### config.mk
export PLATFORM = ihp-sg13g2
export DESIGN_NAME = hazard_stall_unit
export DESIGN_NICKNAME = d
export VERILOG_FILES = /design/src/rtl/hazard_stall_unit.sv
export SDC_FILE = /design/constraint.sdc
export NUM_CORES = 1
export LEC_CHECK = 0
export BUFFER_PORTS_ARGS = -buffer_cell sg13g2_buf_2
export CAP_MARGIN = 20
export CELL_PAD_IN_SITES_DETAIL_PLACEMENT = 0
export CELL_PAD_IN_SITES_GLOBAL_PLACEMENT = 1
export CORE_MARGIN = 20
export CORE_UTILIZATION = 32
export DETAILED_ROUTE_END_ITERATION = 7
export PLACE_DENSITY_LB_ADDON = 0.1
export SKIP_LAST_GASP = 1
export SYNTH_ARGS = -nofsm -noshare
export SYNTH_HDL_FRONTEND = slang
export SYNTH_SLANG_ARGS = --single-unit
### constraint.sdc
create_clock -name clk -period 0.9 [get_ports clk]
set_input_delay 0.18 -clock clk [delete_from_list [all_inputs] [get_ports clk]]
set_output_delay 0.18 -clock clk [all_outputs]
set_load 0.01 [all_outputs]
### src/rtl/hazard_stall_unit.sv
// rtl/hazard_stall_unit.sv - hazard detection, forwarding and mult/div stall control for a 5-stage MIPS pipeline
//
// Purpose:
//   Generates the fetch enable, decode hold and execute flush for load-use,
//   branch-in-decode and HI/LO-pending hazards. Produces operand forwarding
//   selects for the execute ALU and the decode branch comparator. Tracks the
//   multi-cycle mult/div unit with a two-state FSM.
//
// Optional feature (macro STALL_COUNTER_EN):
//   defined   - stallCount counts stalled cycles and saturates at all-ones
//   undefined - no counter register; stallCount is tied to 0
//
// Ports:
//   clk, reset                      clock, asynchronous active-high reset
//   rsD, rtD / rsE, rtE             decode / execute source registers
//   writeRegE/M/W, regWriteE/M/W    destination register and write enable per stage
//   memToRegE, memToRegM            load in execute / memory
//   branchD                         branch resolved in decode
//   mdStartE                        mult/div issued in execute (1-cycle pulse)
//   mdUseD                          decode instruction reads HI/LO
//   enF, stallD, flushE             PC enable, decode hold, execute clear
//   forwardAD, forwardBD            ALUOutM to branch comparator
//   forwardAE, forwardBE            00 = RF, 10 = ALUOutM, 01 = ResultW
//   mdBusy                          mult/div in progress
//   stallCount                      stall-cycle counter
module hazard_stall_unit #(
  parameter int MD_LATENCY = 4,
  parameter int CNT_W      = 16
) (
  input  logic             clk,
  input  logic             reset,
  input  logic [4:0]       rsD,
  input  logic [4:0]       rtD,
  input  logic [4:0]       rsE,
  input  logic [4:0]       rtE,
  input  logic [4:0]       writeRegE,
  input  logic [4:0]       writeRegM,
  input  logic [4:0]       writeRegW,
  input  logic             regWriteE,
  input  logic             regWriteM,
  input  logic             regWriteW,
  input  logic             memToRegE,
  input  logic             memToRegM,
  input  logic             branchD,
  input  logic             mdStartE,
  input  logic             mdUseD,
  output logic             enF,
  output logic             stallD,
  output logic             flushE,
  output logic             forwardAD,
  output logic             forwardBD,
  output logic [1:0]       forwardAE,
  output logic [1:0]       forwardBE,
  output logic             mdBusy,
  output logic [CNT_W-1:0] stallCount
);

  typedef enum logic {
    IDLE = 1'b0,
    BUSY = 1'b1
  } md_state_t;

  localparam logic [3:0] MD_RELOAD = 4'(MD_LATENCY - 1);

  md_state_t  state_q, state_d;
  logic [3:0] cnt_q, cnt_d;

  logic       lwstall, branchstall, mdstall, stall;
  logic       fwd_ad, fwd_bd;
  logic [1:0] fwd_ae, fwd_be;

  // Mult/div tracking FSM

  always_ff @(posedge clk or posedge reset) begin
    if (reset) begin
      state_q <= IDLE;
      cnt_q   <= 4'd0;
    end else begin
      state_q <= state_d;
      cnt_q   <= cnt_d;
    end
  end

  always_comb begin
    state_d = state_q;
    cnt_d   = cnt_q;
    case (state_q)
      IDLE: begin
        if (mdStartE) begin
          state_d = BUSY;
          cnt_d   = MD_RELOAD;
        end
      end
      BUSY: begin
        // A new issue is only accepted in the final busy cycle; earlier
        // issues are a protocol error and are dropped.
        if (cnt_q != 4'd0) begin
          cnt_d = cnt_q - 4'd1;
        end else if (mdStartE) begin
          cnt_d = MD_RELOAD;
        end else begin
          state_d = IDLE;
        end
      end
      default: begin
        state_d = IDLE;
        cnt_d   = 4'd0;
      end
    endcase
  end

  // Forwarding and hazard detection

  always_comb begin
    fwd_ae = 2'b00;
    if (rsE != 5'd0 && rsE == writeRegM && regWriteM) begin
      fwd_ae = 2'b10;
    end else if (rsE != 5'd0 && rsE == writeRegW && regWriteW) begin
      fwd_ae = 2'b01;
    end

    fwd_be = 2'b00;
    if (rtE != 5'd0 && rtE == writeRegM && regWriteM) begin
      fwd_be = 2'b10;
    end else if (rtE != 5'd0 && rtE == writeRegW && regWriteW) begin
      fwd_be = 2'b01;
    end

    fwd_ad = (rsD != 5'd0) && (rsD == writeRegM) && regWriteM;
    fwd_bd = (rtD != 5'd0) && (rtD == writeRegM) && regWriteM;

    // Register 0 is intentionally not excluded here: costs a spare bubble only.
    lwstall = memToRegE && ((rtE == rsD) || (rtE == rtD));

    branchstall = branchD &&
                  ((regWriteE && ((writeRegE == rsD) || (writeRegE == rtD))) ||
                   (memToRegM && ((writeRegM == rsD) || (writeRegM == rtD))));

    // The issue cycle itself counts as busy for a dependent decode.
    mdstall = mdUseD && ((state_q == BUSY) || mdStartE);

    stall = lwstall | branchstall | mdstall;
  end

  // Reset forces a benign pipeline view regardless of the inputs.
  always_comb begin
    enF       = 1'b1;
    stallD    = 1'b0;
    flushE    = 1'b0;
    forwardAD = 1'b0;
    forwardBD = 1'b0;
    forwardAE = 2'b00;
    forwardBE = 2'b00;
    mdBusy    = 1'b0;
    if (!reset) begin
      enF       = ~stall;
      stallD    = stall;
      flushE    = stall;
      forwardAD = fwd_ad;
      forwardBD = fwd_bd;
      forwardAE = fwd_ae;
      forwardBE = fwd_be;
      mdBusy    = (state_q == BUSY);
    end
  end

`ifdef STALL_COUNTER_EN
  logic [CNT_W-1:0] stall_cnt_q, stall_cnt_d;

  always_comb begin
    stall_cnt_d = stall_cnt_q;
    if (stall && (stall_cnt_q != {CNT_W{1'b1}})) begin
      stall_cnt_d = stall_cnt_q + CNT_W'(1);
    end
  end

  always_ff @(posedge clk or posedge reset) begin
    if (reset) begin
      stall_cnt_q <= '0;
    end else begin
      stall_cnt_q <= stall_cnt_d;
    end
  end

  assign stallCount = stall_cnt_q;
`else
  assign stallCount = '0;
`endif

endmodule

Word level (Yosys, flattened, before mapping)
Cells that the tools add are included.
- bits of input ports: 45
- output and inout port bits: 26
- logic and storage cells: 63
- register bits: 5
- bitwise gates (word level): 4
- mux-type cells: 17
- reduce and logical (&&, ||, !) cells: 27
- eq/ne operators: 12
- add/subtract/negate cells: 1
- operator list (cell ; count):
    5-bit equality test ; 12
    5-bit nonzero test ; 4
    1-bit logical AND ; 17
    1-bit two-way mux ; 9
    2-bit two-way mux ; 4
    4-bit two-way mux ; 2
    4-bit case mux with 2 select lines ; 1
    1-bit logical OR ; 5
    4-bit nonzero test ; 1
    4-bit by 1-bit subtractor with 4-bit output, second input constant ; 1
    1-bit inverter ; 2
    1-bit OR ; 2
    1-bit case mux with 2 select lines ; 1

Longest topological paths before layout
Gate-level depths: netlist (run 1).
- depth after elaboration: 9
- gate-level depth with buffers: 5
- mapped depth without buffers: 4

Least setup slack after synthesis (run 1)
Ideal clock, no wire load.
- kind: input-to-output
- from: in reset
- to: out stallD
- required time: 720 ps
- arrival: 774 ps
- setup slack: -54 ps
- stages on the path: 5
- buffers on the path: 1
- cell sequence: inv_1 > and3_1 > a22oi_1 > nand4_1 > buf_1
- word-level cells in the longest chain between the ends: 1
- RTL lines (item ; line ; RTL):
    start: declaration ; 31 ; input logic reset,
    1-bit two-way mux ; -- ;
    end: declaration ; 48 ; output logic stallD,
Every way passes these cells.

Final worst setup path (run 1)
- from: in rsD[0]
- to: out enF
- word-level cells in the longest chain between the ends: 9
- elaborated cells between the ends (all ways): 15
- classes of those cells: eq/ne: 3; mux: 1; bitwise: 3; reduce/logical: 8
- RTL lines (item ; line ; RTL):
    start: declaration ; 32 ; input logic [4:0] rsD,
    5-bit equality test, on equally long branches ; 136, 137 ;
    1-bit logical OR, on equally long branches ; 136, 137 ;
    1-bit logical AND, on equally long branches ; 136, 137 ;
    1-bit logical OR ; 136 ; ((regWriteE && ((writeRegE == rsD) || (writeRegE == rtD))) ||
    1-bit logical AND ; 135 ; branchstall = branchD &&
    1-bit OR * (2 in series) ; 142 ; stall = lwstall | branchstall | mdstall;
    1-bit inverter * ; 156 ; enF = ~stall;
    1-bit two-way mux * ; 155 ; if (!reset) begin
    end: declaration ; 47 ; output logic enF,
Every way passes the cells marked *; elsewhere a longest branch is shown, timed or not.

==> results of run 1 <==
-- power groups by stage --
stage | Clock (µW) | Combinational (µW) | Sequential, µW
finish | 185 | 698 | 418
global route | 201 | 753 | 425
CTS | 189 | 644 | 419
detailed placement | 0 | 517 | 420
global placement | 0 | 506 | 417
floorplan | 0 | 312 | 409
-- cells by family (layout without fill, tap and decap cells) --
family / Yosys count / in the layout / synth area share (%)
AND/OR/NAND/NOR: 58 / 58 / 33.0
other: 1 / 16 / 0.395
buffers and inverters: 24 / 101 / 8.89
XOR/XNOR: 48 / 48 / 37.9
flip-flops: 5 / 5 / 13.3
AO/OA/AOI/OAI: 12 / 12 / 6.41
-- registers in the layout (all words and copies together), names as in the netlist --
name	flops
state_q	1
cnt_q	4
-- per-stage QoR --
step | worst slack, ns | TNS [ns] | utilization (%)
detailed placement | -0.253 | -1.79 | 47.0
finish | -0.239 | -1.35 | 64.4
global placement | -0.243 | -1.63 | 47.0
floorplan | -0.0274 | -0.0274 | -
global route | -0.298 | -1.83 | 64.4
CTS | -0.161 | -1.24 | 60.0
-- timing repair --
item,in CTS,in global routing
pin swaps,33,16
resized for setup,56,17
cloned,0,0
setup buffers,3,2
endpoints found under the setup margin,9,9
-- cell type report --
cell class / instances / area [µm²]
Multi-Input combinational cell: 118 / 1520
Sequential cell: 5 / 245
Inverter: 6 / 34.5
Tie cell: 16 / 116
Timing Repair Buffer: 91 / 1520
Clock inverter: 1 / 5.44
Fill cell: 261 / 1930
Clock buffer: 3 / 43.5
-- cells in the mapped netlist --
| library cell | n |
|---|---|
| a21oi_1 | 3 |
| a22oi_1 | 5 |
| and2_1 | 2 |
| and3_1 | 1 |
| and4_1 | 1 |
| buf_1 | 18 |
| dfrbpq_1 | 5 |
| inv_1 | 6 |
| nand2_1 | 4 |
| nand2b_1 | 5 |
| nand3_1 | 1 |
| nand3b_1 | 2 |
| nand4_1 | 7 |
| nor2_1 | 7 |
| nor2b_1 | 7 |
| nor2b_2 | 1 |
| nor3_1 | 7 |
| nor4_1 | 9 |
| nor4_2 | 4 |
| o21ai_1 | 4 |
| tielo | 1 |
| xnor2_1 | 18 |
| xor2_1 | 30 |
-- worst max-delay path: stages --
cell	delay [ns]
buf_2	0.09
xor2_1	0.10
nor4_1	0.23
a22oi_1	0.15
and4_1	0.11
buf_2	0.08
-- worst max path at each step --
stage | start | end | slack, ns
4_1_cts | rtE[3] | forwardBE[1] | -0.16
6_report | rsD[0] | enF | -0.24
3_3_place_gp | writeRegM[0] | forwardBD | -0.24
2_1_floorplan | rsD[0] | stallD | -0.03
3_5_place_dp | writeRegM[0] | forwardBD | -0.25
5_1_grt | rsD[0] | stallD | -0.30
-- layer usage --
metal   up-vias  track usage, %
Metal5        -               0
Metal4        4               0
Metal3       38            8.99
Metal2      548            15.4
Metal1      669               -
==> results.cfg, run 1 <==
[route]
vias = 1259
finalWirelength_mm = 6.15
first_iter_violations = 44
wl_metal2_mm = 3.46
drcViolationCount = 0
routedWlPerCell_um = 25.6
dr.pass1.iters = 4
wl_metal3_mm = 2.58
highest_layer = Metal5
via_per_inst = 5.25
dr_wl_metal4_um = 91
ant_nets = 0

[worst_setup_path]
reg2reg_to = cnt_q[1]
path_class = in -> out
cp_max_fo = 4
crit_arrival_ns = 0.96
cp-end-kind = output port
rrSetupSlack_ns = 0.10
critPathLaunchType = input pin
reg2regPathDepth = 6
cp.required_ns = 0.72
reg2reg_from = state_q

[timing]
hold_viol = 0
setup_viol = 9
rsz0062_at_grt = yes
slew_headroom_pct = 91.0
worst_pin_slew_ns = 0.224
max_freq_ghz = 0.878
setup_ws_ns = -0.239
drv_fanout = 0
fin_crit_sh_pct = 127
timing.hold.ws_ns = 0.296
fin_skew_ns = 0.000384
drv_slew = 0
period_needed_ns = 1.14

[clock_tree]
cts.path.max_buffers = 2
clkLatencyLatePin_ns = 0.16
ctsHoldBuffers = 0
clkTransAtPathRegs_ns = 0.03
numCtsBuffers = 3
cts_tree = done
htree_levels = 1
clock_sinks = 5
cts-root-buf = buf_4

[power_and_ir_drop]
switching_power_uw = 381
pwr-share-seq_pct = 32.1
p_clk_share_pct = 14.2
vdd_ir_drop_max_mv = 3.21
power.density_nw_per_um2 = 373
combPwrFrac_pct = 53.7
total_leakage_power_uw = 0.162
p_sw_share_pct = 29.3
p_int_uw = 919
power_uw = 1300

[worst_hold_path]
holdCritPathClass = in -> reg
whs_endpoint = state_q
holdPathStages = 4
hold_start = mdStartE

[yosys]
seq_area_frac_synth_pct = 13.3
synth_cell_types = 23
syn_inst = 148
yosysWarnings = 1
netlist_area_um2 = 1840
synth_seq_cells = 5
synth_area_leader_cell = xor2_1
synth_area_leaders = xor2_1 (24%), xnor2_1 (14%), dfrbpq_1 (13%)
synth.avg_cell_area_um2 = 12.4
yosysTopAreaCellShare_pct = 23.7

[final_layout]
layout-drive-gt1-share_pct = 34.6
fin_cells = 240
final_common_cell = buf_2
nets = 286
area_growth_syn_to_layout_pct = 89.9
antenna_cells = 0
layout_common_cells = buf_2 (35), xor2_1 (30), buf_1 (30)
final_cell_area_um2 = 3490

[place]
placedCellCount = 231
gp_congestion = 0.551
placed_cell_area_um2 = 2540
portBuffers = 54
dp_hpwl_mm = 5.00

[global_route]
grt_max_degree = 9
overflow = 0
grt_pass1_wl_mm = 8.79
grt_pass1_vias = 1336
grt_usage_pct = 5.88
antenna_found_initial = 0

[floorplanning]
num_tap_cells = 0
rows = 19
die_h_um = 116
num_io_pins = 71
core-area_um2 = 5410
die_x_um = 116
initial_utilization_pct = 33.9
die-area_um2 = 13400

[run]
max-cap-violations = 0

[outcome]
status = finished, violations left
violations = setup timing
No activity file was read; power rests on OpenSTA's default activity.
==> run 2: changes to the inputs <==
CORE_MARGIN = unset   (was 20)
MAX_ROUTING_LAYER = Metal4   (was unset)
SLEW_MARGIN = 20   (was unset)
==> run 2 against run 1 <==
The flow still finishes with violations (setup timing); worst setup slack better by 0.057 ns; clock power is 2% higher; count of clock-buffer cells in the layout stayed put; worst hold slack better by 0.0013 ns; first-iteration DRC count is 2.3% higher; combinational power is 4.3% higher; maximum frequency is 5.3% higher; global-route usage is 3.4 points higher; cell count is 1.7% higher; total power is 3.2% higher; critical endpoint is now flushE; highest routed layer is now Metal4.
==> results.cfg, run 2 (synthesis gave the netlist of run 1 again) <==
[worst_setup_path]
slowest_delay_ns = 0.17
cp_cell_sequence = buf_16 > buf_1 > xnor2_1 > and3_1 > a22oi_1 > nand4_1 > buf_2
path_class = in -> out
path_buf_inv = 3
cp_max_fo = 3
cp.required_ns = 0.72
critPathSlowestCell = nand4_1
crit_arrival_ns = 0.90
cp-end-kind = output port
critPathLaunchType = input pin
cp_top_family = simple AND/OR/NAND/NOR gates

[floorplanning]
num_tap_cells = 0
initial_utilization_pct = 33.9
die-area_um2 = 12300
num_io_pins = 71
core-area_um2 = 5410
die_h_um = 111
die_x_um = 111
rows = 19

[global_route]
grt_pass1_vias = 1394
overflow = 0
grt_pass1_wl_mm = 9.06
grt_max_degree = 7
grt_usage_pct = 9.29
antenna_found_initial = 0

[power_and_ir_drop]
power.density_nw_per_um2 = 398
vdd_ir_drop_max_mv = 4.84
power_uw = 1340
total_leakage_power_uw = 0.160

[outcome]
violations = setup timing
status = finished, violations left

[final_layout]
fin_cells = 244
multi_input_area_um2 = 1510
nets = 290
register_area_um2 = 247
antenna_cells = 0
layout-drive-gt1-share_pct = 36.1
top_regs = cnt_q x4, state_q x1
layout_common_cells = buf_2 (39), xor2_1 (30), buf_1 (29)
area_growth_syn_to_layout_pct = 83.8
top_register = cnt_q
fillCellCount = 295
largest_reg_flops = 4
final_common_cell = buf_2

[worst_hold_path]
holdCritPathClass = in -> reg

[clock_tree]
clock_sinks = 5
cts-root-buf = buf_4
ctsHoldBuffers = 0
clkLatencyLatePin_ns = 0.16
clkTransAtPathRegs_ns = 0.03
cts.path.max_buffers = 2
numCtsBuffers = 3
htree_levels = 1
cts_tree = done

[route]
finalWirelength_mm = 6.10
dr.pass1.iters = 4
routedWlPerCell_um = 25.0
first_iter_violations = 45
vias = 1256
ant_nets = 0
drcViolationCount = 0
via_per_inst = 5.15

[place]
dp_hpwl_mm = 4.84
portBuffers = 54
gp_congestion = 0.659
pre_cts_slack_ns = -0.210
placedCellCount = 232

[timing]
worst_pin_slew_ns = 0.161
rsz0062_at_grt = yes
period_needed_ns = 1.08
tns_ns = -1.27
max_freq_ghz = 0.925
fin_crit_sh_pct = 120
setup_viol = 9
hold_viol = 0
drv_fanout = 0
setup_ws_ns = -0.182
drv_slew = 0
fin_skew_ns = 0.00117
slew_headroom_pct = 93.6

[run]
max-cap-violations = 0
[run 2: area by class of cell]
| cell class | instances | share of cell area [%] |
|---|---|---|
| clock buffer | 3 | 1.29 |
| multi-input combinational | 118 | 44.7 |
| inverter | 6 | 1.08 |
| sequential | 5 | 7.31 |
| clock inverter | 1 | 0.161 |
| tie | 16 | 3.44 |
| timing repair buffer | 95 | 42.0 |
[run 2: metrics by stage]
stage	utilization, %	cell area [µm²]	hold WS [ns]
floorplan	-	1950	0.274
global placement	47.1	2550	0.289
detailed placement	47.1	2550	0.300
CTS	57.0	3080	0.292
global route	62.4	3370	0.328
finish	62.4	3370	0.297
[run 2: metal layers]
metal   share of wire, %  wire, µm  up-vias  track usage (%)
Metal3                40      2420       19             9.62
Metal1                 -         -      679                -
Metal5                 0         0        -                -
Metal4               1.3        80        0                0
Metal2                59      3590      558             18.1
[run 2: what timing repair did]
| item | in CTS | in global routing |
|---|---|---|
| gates resized for setup | 47 | 25 |
| endpoints found under the setup margin | 10 | 10 |
| setup buffers | 3 | 6 |
| pin swaps | 27 | 24 |
[run 2: power by group]
part / switching [µW] / internal, µW / total (µW)
logic: 292 / 436 / 728
registers: 40.0 / 385 / 425
clock network: 64.0 / 125 / 189
total: 396 / 946 / 1340
[run 2: worst reg2reg max path, stage delays in order (launching register included)]
cell and delay, ns:
dfrbpq_1 0.21, nor2_1 0.10, nand2b_1 0.12, o21ai_1 0.13
nand2_1 0.08
[run 2: path summary, 6_finish.rpt]
path / slack (ns) / end / start / cells after the start
worst max-delay path: -0.18 / flushE / rsD[4] / 7
worst min-delay path: 0.30 / state_q / mdStartE / 4
worst max register to register: 0.15 / state_q / cnt_q[0] / 4
worst min register to register: 0.31 / cnt_q[1] / cnt_q[1] / 1
max in group asynchronous: 0.32 / cnt_q[3] / reset / 4
min in group asynchronous: 0.56 / cnt_q[0] / reset / 4
==> run 3: changes to the inputs <==
SETUP_SLACK_MARGIN = 0.4   (was unset)
==> run 3 against run 2 <==
The flow still finishes with violations (setup timing); first-iteration DRC count is 69% higher; worst setup slack worse by 0.0097 ns; global-route usage rose by 0.91 points; critical path depth did not move; clock power about the same; sequential power is essentially flat; sequential share of layout area fell by 0.12 points; maximum frequency shrank 0.89%; via count grew 4.9%; largest cell class unchanged; highest routed layer unchanged.
==> results.cfg, run 3 (synthesis gave the netlist of run 1 again) <==
[timing]
drv_slew = 0
worst_pin_slew_ns = 0.165
drv_fanout = 0
timing.hold.ws_ns = 0.294
fin_crit_sh_pct = 121
max_freq_ghz = 0.916
rsz0062_at_grt = yes
setup_viol = 9
fin_skew_ns = 0.00296
period_needed_ns = 1.09
slew_headroom_pct = 93.4
setup_ws_ns = -0.191
hold_viol = 0
tns_ns = -1.16

[global_route]
grt-busiest-layer = Metal2
grt_max_degree = 9
metal4_usage_pct = 0.667
grt_usage_pct = 10.2
grt_pass1_vias = 1422
use_metal2_pct = 19.2
grt_pass1_wl_mm = 9.81
antenna_found_initial = 0
overflow = 0
metal3_usage_pct = 10.6

[clock_tree]
htree_levels = 1
numCtsBuffers = 3
cts-root-buf = buf_4
cts_tree = done
clkLatencyLatePin_ns = 0.16
clkTransAtPathRegs_ns = 0.03
cts.path.max_buffers = 2
clock_sinks = 5

[worst_setup_path]
slowest_delay_ns = 0.15
endpoint = stallD
critPathLaunchType = input pin
cp.required_ns = 0.72
worstSetupStartpoint = rtE[4]
reg2regPathDepth = 6
rrSetupSlack_ns = 0.17
crit_arrival_ns = 0.91
critPathSlowestCell = nand4_1
path_class = in -> out
cp-end-kind = output port
cp_cell_sequence = buf_8 > buf_1 > xnor2_1 > and3_1 > a22oi_1 > nand4_1 > buf_2
cp_max_fo = 4
reg2reg_from = state_q
reg2reg_to = cnt_q[1]

[floorplanning]
num_io_pins = 71
die_x_um = 111
die_h_um = 111
core-area_um2 = 5410
die-area_um2 = 12300
initial_utilization_pct = 33.9
rows = 19
num_tap_cells = 0

[route]
routedWlPerCell_um = 26.7
dr.pass1.iters = 4
via_per_inst = 5.38
finalWirelength_mm = 6.55
drcViolationCount = 0
ant_nets = 0
vias = 1317
first_iter_violations = 76

[power_and_ir_drop]
p_clk_share_pct = 13.0
p_sw_share_pct = 30.2
pwr-share-seq_pct = 29.3
power.density_nw_per_um2 = 412
total_leakage_power_uw = 0.155
p_int_uw = 1020
combPwrFrac_pct = 57.7
vdd_ir_drop_max_mv = 1.81
switching_power_uw = 440

[worst_hold_path]
holdCritPathClass = in -> reg

[final_layout]
multi_input_area_um2 = 1570
top_register = cnt_q
nets = 291
top_regs = cnt_q x4, state_q x1
antenna_cells = 0
layout-drive-gt1-share_pct = 42.0
area_growth_syn_to_layout_pct = 92.5
final_common_cell = buf_2
largest_reg_flops = 4
layout_common_cells = buf_2 (35), xor2_1 (30), buf_1 (29)
fin_cells = 245
finish.utilization_pct = 65.3
fillCellCount = 275
register_area_um2 = 254

[place]
pre_cts_slack_ns = -0.223
portBuffers = 54
gp_congestion = 0.687
dp_hpwl_mm = 5.08
placedCellCount = 234

[outcome]
status = finished, violations left
violations = setup timing

[run]
max-cap-violations = 0
[run 3: metrics by stage]
step	cell area, µm²	power, µW
after CTS	3350	1380
after global routing	3530	1540
after global placement	2640	960
final	3530	1460
after floorplan	2040	781
after detailed placement	2640	977
[run 3: how the worst min path moves through the flow]
stage | from | endpoint | slack, ns | cells past startpoint
after global placement | cnt_q[1] | cnt_q[1] | 0.29 | 1
after floorplan | cnt_q[1] | cnt_q[1] | 0.28 | 1
after CTS | mdStartE | state_q | 0.29 | 4
after detailed placement | cnt_q[3] | cnt_q[3] | 0.30 | 1
after global routing | mdStartE | state_q | 0.31 | 4
final | mdStartE | state_q | 0.29 | 4
[run 3: worst max-delay path: cells and delay by family]
family	cells	cell delay, ns
simple gates	2	0.25
xor+xnor	1	0.11
buf+inv	3	0.26
compound gates	1	0.10
[run 3: power by group through the flow]
stage / logic, µW / clock network, µW / registers [µW]
after detailed placement: 540 / 0 / 438
final: 840 / 189 / 427
after floorplan: 349 / 0 / 432
after global placement: 524 / 0 / 436
after global routing: 903 / 203 / 429
after CTS: 768 / 192 / 423
[run 3: routing by layer]
metal	vias up	wire (µm)
Metal2	576	3340
Metal3	64	2790
Metal1	677	-
Metal4	0	417
Metal5	-	0
[run 3: final cells by class]
| class | count | area share (%) |
|---|---|---|
| timing repair buffer | 96 | 42.7 |
| multi-input combinational | 118 | 44.5 |
| tie | 16 | 3.29 |
| clock buffer | 3 | 1.23 |
| clock inverter | 1 | 0.154 |
| inverter | 6 | 1.03 |
| sequential | 5 | 7.19 |
[run 3: timing repair]
item | in CTS | in global routing
gates resized for setup | 62 | 20
endpoints found under the setup margin | 20 | 20
hold buffers | 0 | 0
pin swaps | 40 | 22
setup buffers | 7 | 0
